**config.mk**
```make
export PLATFORM = asap7
export DESIGN_NAME = memq_sched
export DESIGN_NICKNAME = d
export VERILOG_FILES = /design/src/rtl/memq_pkg.sv /design/src/rtl/memq_slot.sv /design/src/rtl/memq_sched.sv
export SDC_FILE = /design/constraint.sdc
export NUM_CORES = 1
export LEC_CHECK = 0
export ABC_AREA = 1
export ABC_CLOCK_PERIOD_IN_PS = 670
export BUFFER_PORTS_ARGS = -buffer_cell BUFx2_ASAP7_75t_R
export CORE_MARGIN = 1
export CORE_UTILIZATION = 48
export CORNER = BC
export DETAILED_ROUTE_END_ITERATION = 16
export PLACE_DENSITY = 0.67
export SYNTH_ARGS = -nofsm -noshare
export SYNTH_HDL_FRONTEND = slang
export SYNTH_SLANG_ARGS = --single-unit
```
**constraint.sdc**
```tcl
# times in ps, capacitances in fF
create_clock -name clk -period 670 [get_ports clk]
set_input_delay 134 -clock clk [delete_from_list [all_inputs] [get_ports clk]]
set_output_delay 134 -clock clk [all_outputs]
set_load 1 [all_outputs]
```
**src/rtl/memq_pkg.sv**
```systemverilog
// Shared types and widths for the RAM-unit in-order scheduler.
package memq_pkg;
    localparam int ROBID_W        = 4;
    localparam int DATA_W         = 8;
    localparam int STORE_FLAG_BIT = 1;

    typedef struct packed {
        logic [ROBID_W-1:0] robid;
        logic [DATA_W-1:0]  operand;
        logic [DATA_W-1:0]  wbs;
        logic [DATA_W-1:0]  flags;
        logic [DATA_W-1:0]  val_a;
        logic [DATA_W-1:0]  val_b;
        logic [ROBID_W-1:0] tag_a;
        logic [ROBID_W-1:0] tag_b;
        logic               rdy_a;
        logic               rdy_b;
        logic               valid;
    } memq_entry_t;
endpackage

```
**src/rtl/memq_slot.sv**
```systemverilog
// One scheduler entry: loads from dispatch, captures pending operands off the CDB.
module memq_slot
    import memq_pkg::*;
(
    input  logic                clk,
    input  logic                rst,
    input  logic                i_clear,
    input  logic                i_load,
    input  memq_entry_t         i_entry,
    input  logic                i_cdb_valid,
    input  logic [ROBID_W-1:0]  i_cdb_id,
    input  logic [DATA_W-1:0]   i_cdb_val,
    output memq_entry_t         o_entry
);
    memq_entry_t r_entry;

    function automatic memq_entry_t snoop(input memq_entry_t e, input logic cv,
                                          input logic [ROBID_W-1:0] cid,
                                          input logic [DATA_W-1:0] cval);
        memq_entry_t s;
        s = e;
        if (e.valid && cv && !e.rdy_a && e.tag_a == cid) begin
            s.val_a = cval;
            s.rdy_a = 1'b1;
        end
        if (e.valid && cv && !e.rdy_b && e.tag_b == cid) begin
            s.val_b = cval;
            s.rdy_b = 1'b1;
        end
        return s;
    endfunction

    // An incoming op sees the same-cycle broadcast too (enqueue bypass).
    always_ff @(posedge clk or negedge rst) begin
        if (!rst) begin
            r_entry <= '0;
        end else if (i_clear) begin
            r_entry.valid <= 1'b0;
            r_entry.rdy_a <= 1'b0;
            r_entry.rdy_b <= 1'b0;
        end else if (i_load) begin
            r_entry <= snoop(i_entry, i_cdb_valid, i_cdb_id, i_cdb_val);
        end else begin
            r_entry <= snoop(r_entry, i_cdb_valid, i_cdb_id, i_cdb_val);
        end
    end

    assign o_entry = r_entry;
endmodule

```
**src/rtl/memq_sched.sv**
```systemverilog
// In-order RAM-unit scheduler: circular queue, CDB snoop, head-only issue.
module memq_sched
    import memq_pkg::*;
#(
    parameter int DEPTH = 4
) (
    input  logic                      clk,
    input  logic                      rst,
    input  logic                      flush,
    input  logic                      enq_valid,
    output logic                      enq_ready,
    input  logic [3:0]                enq_robid,
    input  logic [7:0]                enq_operand,
    input  logic [7:0]                enq_wbs,
    input  logic [7:0]                enq_flags,
    input  logic [7:0]                enq_val_a,
    input  logic [7:0]                enq_val_b,
    input  logic                      enq_rdy_a,
    input  logic                      enq_rdy_b,
    input  logic [3:0]                enq_tag_a,
    input  logic [3:0]                enq_tag_b,
    input  logic                      cdb_valid,
    input  logic [3:0]                cdb_id,
    input  logic [7:0]                cdb_val,
    input  logic                      fu_busy,
    output logic                      fu_transmit,
    output logic [3:0]                fu_robid,
    output logic [7:0]                fu_operand,
    output logic [7:0]                fu_wbs,
    output logic [7:0]                fu_flags,
    output logic [1:0][7:0]           fu_depvals,
    output logic [$clog2(DEPTH):0]    count
);
    localparam int IDX_W = $clog2(DEPTH);

    logic [IDX_W:0]   r_head;
    logic [IDX_W:0]   r_tail;
    logic             w_full;
    logic             w_enq;
    logic             w_issue;
    memq_entry_t      w_enq_entry;
    memq_entry_t      w_slots [DEPTH];
    memq_entry_t      w_head;

    // Wrap bits distinguish full from empty when the indices coincide.
    assign w_full    = (r_head[IDX_W-1:0] == r_tail[IDX_W-1:0]) && (r_head[IDX_W] != r_tail[IDX_W]);
    assign enq_ready = !w_full;
    assign w_enq     = enq_valid && !w_full;
    assign count     = r_tail - r_head;
    assign w_head    = w_slots[r_head[IDX_W-1:0]];
    assign w_issue   = w_head.valid && w_head.rdy_a && w_head.rdy_b && !fu_busy && !fu_transmit;

    always_comb begin
        w_enq_entry         = '0;
        w_enq_entry.robid   = enq_robid;
        w_enq_entry.operand = enq_operand;
        w_enq_entry.wbs     = enq_wbs;
        w_enq_entry.flags   = enq_flags;
        w_enq_entry.val_a   = enq_val_a;
        w_enq_entry.val_b   = enq_val_b;
        w_enq_entry.tag_a   = enq_tag_a;
        w_enq_entry.tag_b   = enq_tag_b;
        w_enq_entry.rdy_a   = enq_rdy_a;
        w_enq_entry.rdy_b   = enq_rdy_b || !enq_flags[STORE_FLAG_BIT];
        w_enq_entry.valid   = 1'b1;
    end

    for (genvar g = 0; g < DEPTH; g++) begin : g_slot
        logic w_clear;
        logic w_load;
        logic w_unused_tags;
        assign w_clear = flush || (w_issue && r_head[IDX_W-1:0] == IDX_W'(g));
        assign w_load  = w_enq && r_tail[IDX_W-1:0] == IDX_W'(g);
        assign w_unused_tags = ^{w_slots[g].tag_a, w_slots[g].tag_b};

        memq_slot u_slot (
            .clk         (clk),
            .rst         (rst),
            .i_clear     (w_clear),
            .i_load      (w_load),
            .i_entry     (w_enq_entry),
            .i_cdb_valid (cdb_valid),
            .i_cdb_id    (cdb_id),
            .i_cdb_val   (cdb_val),
            .o_entry     (w_slots[g])
        );
    end

    always_ff @(posedge clk or negedge rst) begin
        if (!rst) begin
            r_head      <= '0;
            r_tail      <= '0;
            fu_transmit <= 1'b0;
            fu_robid    <= '0;
            fu_operand  <= '0;
            fu_wbs      <= '0;
            fu_flags    <= '0;
            fu_depvals  <= '0;
        end else if (flush) begin
            r_head      <= '0;
            r_tail      <= '0;
            fu_transmit <= 1'b0;
        end else begin
            fu_transmit <= w_issue;
            if (w_enq)
                r_tail <= r_tail + 1'b1;
            if (w_issue) begin
                r_head        <= r_head + 1'b1;
                fu_robid      <= w_head.robid;
                fu_operand    <= w_head.operand;
                fu_wbs        <= w_head.wbs;
                fu_flags      <= w_head.flags;
                fu_depvals[0] <= w_head.val_a;
                fu_depvals[1] <= w_head.val_b;
            end
        end
    end
endmodule

```
==> summary.md, run 1 <==
| Metric | Value |
|---|---|
| Number of global-route vias before repair | 15000 |
| Unique cell type count in the Yosys netlist | 32 |
| Core area | 516 um^2 |
| Internal Power | 0.00139 W |
| Ant diodes | 0 |
| Routed Antenna Nets | 0 |
| CTS tree | done |
| Commonest cells in the netlist | NAND2x1, INVx1, DFFASRHQNx1 |
| Final min period | 461 ps |
| Die H | 24.8 um |
| Rel. slew slack | 0.136 |
| Synth Warn # | 1 |
| Area Growth Syn to Fin | 10.6% |
| Post-Route WL | 5.38 mm |
| Required time worst endpoint | 727 ps |
| Total negative slack | 0 ps |
| WL M2 | 2.08 mm |
| Initial Util | 0.484 |
| CTS Buffer Depth | 3 |
| Count leader, synth | NAND2x1 |
| Post-Syn Area | 249 um^2 |
| Post-CTS Setup Bufs | 0 |
| Die width | 24.8 um |
| Number of remaining DRC errors | 0 |
| I/O Pins | 121 |
| Synth area leaders | DFFASRHQNx1, NAND2x1, OAI21x1, INVx1, AOI221x1 |
| Row count | 84 |
| Logic pwr share | 0.396 |
| Congestion Overflow GR | 0 |
| Worst slew pin tran | 277 ps |
| Setup WS pre-CTS | 231 ps |
| Share of post-route cells with drive strength above 1 | 0.109 |
| Crit Path Max Fanout | 45 |
| Outcome | finished clean |
| Gr usage total | 0.106 |
| Worst Hold Class | register to register |
| IO Port Bufs | 120 |
| VDD IR-drop max | 2580 uV |
| Avg Vias per Cell | 6.80 |
| Placed insts | 2367 |
| Avg Inst Size Synth | 0.133 um^2 |
| TritonRoute pass-1 iters | 4 |
| Worst EP arrival | 518 ps |
| GPL Wtd Cong | 0.607 |
| Fmax | 2.17 GHz |
| Final worst setup slack | 209 ps |
| Clk slew on worst S/H paths | 22 ps |
| Yosys top cell by area | DFFASRHQNx1 |
| Final setup viols | 0 |
| Synth Register Bits | 271 |
| CP Capture Type | register |
| Hpwl dp | 3.74 mm |
| Switching power | 0.000864 W |
| CTS Sinks | 271 |
| Worst skew pair latency | 66 ps |
| Synth top area share | 0.412 |
| Total number of vias | 16300 |
| Register area share after synthesis | 0.412 |
| PostCTS Resize Cnt | 0 |
| Post-route insts no fill | 2395 |
| FF-to-FF setup slack | 209 ps |
| M4 WL post-DR | 433 um |
| Uppermost layer routed | M5 |
| Drt wl/cell | 2.25 um |
| Fin nets | 2290 |
| Clock network power share | 0.215 |
| Die ar. | 615 um^2 |
| Max-slew violation count | 0 |
| Async set-reset flop share out of synthesis | 1.00 |
| H-tree Lvls | 1 |
| Cell Pwr Density | 8190 nW/um^2 |
| Largest net degree at the start of global routing | 109 |
| M3 WL | 2.75 mm |
| Root buf cell | BUFx8 |
| Seq pwr share | 0.389 |
| Post-CTS Hold Buffers | 0 |
| Hold Vio Cnt, Final | 0 |
| RSZ-0062 raised after global routing | false |
| Global-route wire length before repair | 8.26 mm |
| Synth Instances | 1882 |
| DRT iter0 DRCs | 220 |
| Leakage | 134 nW |
| Clk_skew | 6.34 ps |
| Top FF cell, synth | DFFASRHQNx1 |
| Max-Cap Viols | 0 |
| Filler Cell Count | 2755 |
| Crit start category | register |
| Overall power | 0.00226 W |
| Total CTS buffers | 16 |
| Switching Share | 0.383 |
| Critical path class | register to register |
| Final critical-path share of the clock period | 0.688 |
[flip-flops by register name, indices dropped and copies added (netlist names)]
| signal | cells |
|---|---|
| fu_depvals | 16 |
| fu_flags | 8 |
| fu_operand | 8 |
| fu_robid | 4 |
| fu_transmit | 1 |
| fu_wbs | 8 |
| g_slot.u_slot.o_entry | 220 |
| r_head | 3 |
| r_tail | 3 |
[stage by stage]
stage	cell area (um^2)	util	hold WS [ps]
2_1_floorplan	261	-	43.4
3_3_place_gp	269	0.521	47.7
3_5_place_dp	269	0.522	47.8
4_1_cts	276	0.535	48.4
5_1_grt	276	0.535	49.1
6_report	276	0.535	48.0
[power groups by stage]
| stage | clock network [W] | logic, W | registers, W |
|---|---|---|---|
| floorplan | 0 | 0.000773 | 0.000876 |
| global placement | 0 | 0.000885 | 0.000890 |
| detailed placement | 0 | 0.000892 | 0.000892 |
| CTS | 0.000493 | 0.000898 | 0.000879 |
| global route | 0.000508 | 0.000946 | 0.000886 |
| finish | 0.000485 | 0.000895 | 0.000878 |
[final timing paths]
check	end	from	cells past startpoint
max in group asynchronous	g_slot[2].u_slot.o_entry[8]	rst	2
max	g_slot[0].u_slot.o_entry[36]	r_head[0]	11
min in group asynchronous	g_slot[0].u_slot.o_entry[44]	rst	1
min reg2reg	fu_operand[7]	g_slot[0].u_slot.o_entry[50]	3
min	fu_operand[7]	g_slot[0].u_slot.o_entry[50]	3
max reg2reg	g_slot[0].u_slot.o_entry[36]	r_head[0]	11
[worst max-delay path, cell delays in order (launching register included)]
cell	delay, ps
DFFASRHQNx1	94
INVx5	27
NAND2x1	24
NAND2x1	12
OAI21x1	13
BUFx3	49
NOR2x2	40
INVx3	40
AOI21x1	13
BUFx3	39
NAND2x1	28
NAND2x1	8
[cell families after synthesis]
logic type / after synthesis / share of synthesized area
adders and majority gates: 1 / 0.000818
and+or+nand+nor: 838 / 0.304
AOI/OAI and AO/OA: 311 / 0.164
xor gates and xnor gates: 44 / 0.0283
other: 1 / 0.000175
buffers and inverters: 416 / 0.0904
DFF: 271 / 0.412
[area by class of cell]
type	count	area, um^2	share of cell area
multi-input cells	1194	124	0.450
tie cells	271	11.9	0.0430
well taps	168	4.90	0.0178
flip-flops and latches	271	103	0.372
clock inverters	4	0.321	0.00116
inverters	322	14.4	0.0521
clock buffers	24	6.27	0.0227
repair buffers	141	11.2	0.0405
[layout by cell type, fill, tap and decap left out, drive strengths merged]
cell type / n
NOR2: 60
AO22: 44
OA21: 2
AOI22: 5
BUF: 165
TIEHI: 271
AND3: 11
NAND2: 732
OR2: 1
OAI21: 191
DFFASRHQN: 271
OAI22: 1
INV: 326
AOI21: 24
AOI221: 44
NOR3: 2
XOR2: 9
FA: 1
NAND3: 26
XNOR2: 35
AND2: 6
[metal layers]
metal | global-route usage | up-vias
M1 | - | 6121
M2 | 0.256 | 9288
M3 | 0.225 | 783
M4 | 0.0163 | 95
M5 | 0.0179 | 0
M6 | 0 | 0
M7 | 0 | -
Power figures use the tool's default switching activity.
==> run 2, diff against run 1 <==
Settings changed: ABC_CLOCK_PERIOD_IN_PS 670 to 407, PLACE_DENSITY 0.67 to 0.7.
Clock period 670 ps to 407 ps, I/O delays scaled along.
==> summary.md, run 2 (same netlist as run 1, synthesis figures left out) <==
| Metric | Value |
|---|---|
| FF-to-FF Start | r_head[0] (unchanged) |
| H-tree Lvls | 1 (unchanged) |
| Ant diodes | 0 (unchanged) |
| Die H | 24.8 um (unchanged) |
| IO Port Bufs | 120 (unchanged) |
| DRT iter0 DRCs | 336 (was 220) |
| VDD IR-drop max | 4030 uV (was 2580 uV) |
| I/O Pins | 121 (unchanged) |
| Die width | 24.8 um (unchanged) |
| GRT M2 Usage | 0.267 (was 0.256) |
| Worst skew pair latency | 68 ps (was 66 ps) |
| Largest net degree at the start of global routing | 80 (was 109) |
| Worst R2R Path Depth | 10 (was 11) |
| Number of global-route vias before repair | 15300 (was 15000) |
| Final setup viols | 0 (unchanged) |
| Number of remaining DRC errors | 0 (unchanged) |
| Most frequent cells in the layout | NAND2x1, INVx1, DFFASRHQNx1, TIEHIx1, OAI21x1 (unchanged) |
| Drt wl/cell | 2.26 um (was 2.25 um) |
| FF-to-FF setup slack | 62 ps (was 209 ps) |
| Crit. Startpoint | r_head[0] (unchanged) |
| Commonest non-fill, non-tap cell in the layout | NAND2x1 (unchanged) |
| Max-slew violation count | 0 (unchanged) |
| Rel. slew slack | 0.422 (was 0.136) |
| Total negative slack | 0 ps (unchanged) |
| Hold Vio Cnt, Final | 0 (unchanged) |
| Routed Antenna Nets | 0 (unchanged) |
| Congestion Overflow GR | 0 (unchanged) |
| Row count | 84 (unchanged) |
| Max-Cap Viols | 0 (unchanged) |
| TritonRoute pass-1 iters | 4 (unchanged) |
| Die ar. | 615 um^2 (unchanged) |
| Outcome | finished clean (unchanged) |
| Initial Util | 0.484 (unchanged) |
| Crit Path Max Fanout | 36 (was 45) |
| Placed cell area | 272 um^2 (was 269 um^2) |
| CTS Sinks | 271 (unchanged) |
| Post-route cell area | 278 um^2 (was 276 um^2) |
| Final critical-path share of the clock period | 0.848 (was 0.688) |
| End of the worst register-to-register path | g_slot[2].u_slot.o_entry[35] (was g_slot[0].u_slot.o_entry[36]) |
| Post-CTS Setup Bufs | 0 (unchanged) |
| Total CTS buffers | 17 (was 16) |
| Required time worst endpoint | 468 ps (was 727 ps) |
| PostCTS Resize Cnt | 0 (unchanged) |
| CP Capture Type | register (unchanged) |
| Hpwl dp | 3.78 mm (was 3.74 mm) |
| Worst EP arrival | 406 ps (was 518 ps) |
| RSZ-0062 raised after global routing | false (unchanged) |
| Global-route wire length before repair | 8.44 mm (was 8.26 mm) |
| M4 Track Usage GR | 0.0194 (was 0.0163) |
| Grt peak-use layer | M2 (unchanged) |
| Root buf cell | BUFx8 (unchanged) |
| Clk slew on worst S/H paths | 14 ps (was 22 ps) |
| Share of post-route cells with drive strength above 1 | 0.119 (was 0.109) |
| CTS Buffer Depth | 3 (unchanged) |
| Worst Hold Class | input port to asynchronous set/reset pin (was register to register) |
| Post-Route WL | 5.48 mm (was 5.38 mm) |
| Total number of vias | 16600 (was 16300) |
| Post-CTS Hold Buffers | 0 (unchanged) |
| Gr usage total | 0.108 (was 0.106) |
| Area Growth Syn to Fin | 11.6% (was 10.6%) |
| Crit start category | register (unchanged) |
| GPL Wtd Cong | 0.590 (was 0.607) |
| Fin nets | 2316 (was 2290) |
| Max FFs per register | 220 (unchanged) |
| Avg Vias per Cell | 6.87 (was 6.80) |
| Fmax | 2.90 GHz (was 2.17 GHz) |
| Final min period | 345 ps (was 461 ps) |
| Worst slew pin tran | 185 ps (was 277 ps) |
| Core area | 516 um^2 (unchanged) |
| Critical path class | register to register (unchanged) |
| M3 GRT Util | 0.222 (was 0.225) |
| Clk_skew | 7.71 ps (was 6.34 ps) |
| Leakage | 138 nW (was 134 nW) |
| CTS tree | done (unchanged) |
| Cell Pwr Density | 13400 nW/um^2 (was 8190 nW/um^2) |
==> run 2: critical path, stage by stage (launching register included) <==
cell	delay, ps
DFFASRHQNx1	53
BUFx3	32
NAND2x1	21
NAND2x1	12
OAI21x1	36
NOR2x2	35
INVx4	34
AOI21x1	11
BUFx3	42
NAND2x1	26
NAND2x1	8
==> run 2: layout make-up <==
cell class / count / area [um^2]
Tie cell: 271 / 11.9
Multi-Input combinational cell: 1194 / 124
Clock buffer: 26 / 6.09
Fill cell: 2728 / 237
Clock inverter: 4 / 0.671
Sequential cell: 271 / 103
Timing Repair Buffer: 166 / 13.7
Tap cell: 168 / 4.90
Inverter: 322 / 14.4
==> run 2: metrics by stage <==
| stage | setup WS (ps) | total power, W | util | hold WS [ps] | std cells |
|---|---|---|---|---|---|
| 3_5_place_dp | 70.0 | 0.00295 | 0.527 | 46.4 | 2392 |
| 2_1_floorplan | 128 | 0.00271 | - | 43.4 | 2152 |
| 3_3_place_gp | 74.4 | 0.00293 | 0.527 | 46.5 | 2392 |
| 4_1_cts | 64.8 | 0.00374 | 0.540 | 27.4 | 2422 |
| 6_report | 61.9 | 0.00373 | 0.540 | 26.5 | 2422 |
| 5_1_grt | 49.2 | 0.00386 | 0.540 | 22.2 | 2422 |
==> run 2: layer usage <==
metal | vias up | wire length [um]
M7 | - | 0
M6 | 0 | 0
M5 | 0 | 128
M4 | 108 | 527
M3 | 976 | 2710
M2 | 9390 | 2110
M1 | 6174 | -
==> run 2: how the worst max path moves through the flow <==
stage	to
floorplan	g_slot[0].u_slot.o_entry[26]
global placement	g_slot[1].u_slot.o_entry[4]
detailed placement	g_slot[1].u_slot.o_entry[4]
CTS	g_slot[1].u_slot.o_entry[51]
global route	g_slot[1].u_slot.o_entry[53]
finish	g_slot[2].u_slot.o_entry[35]
==> run 2: power by group <==
group	total (W)	internal, W	switching (W)	leakage, nW
clock network	0.000793	0.000420	0.000373	6.32
registers	0.00144	0.00131	0.000123	29.7
logic	0.00150	0.000553	0.000944	102
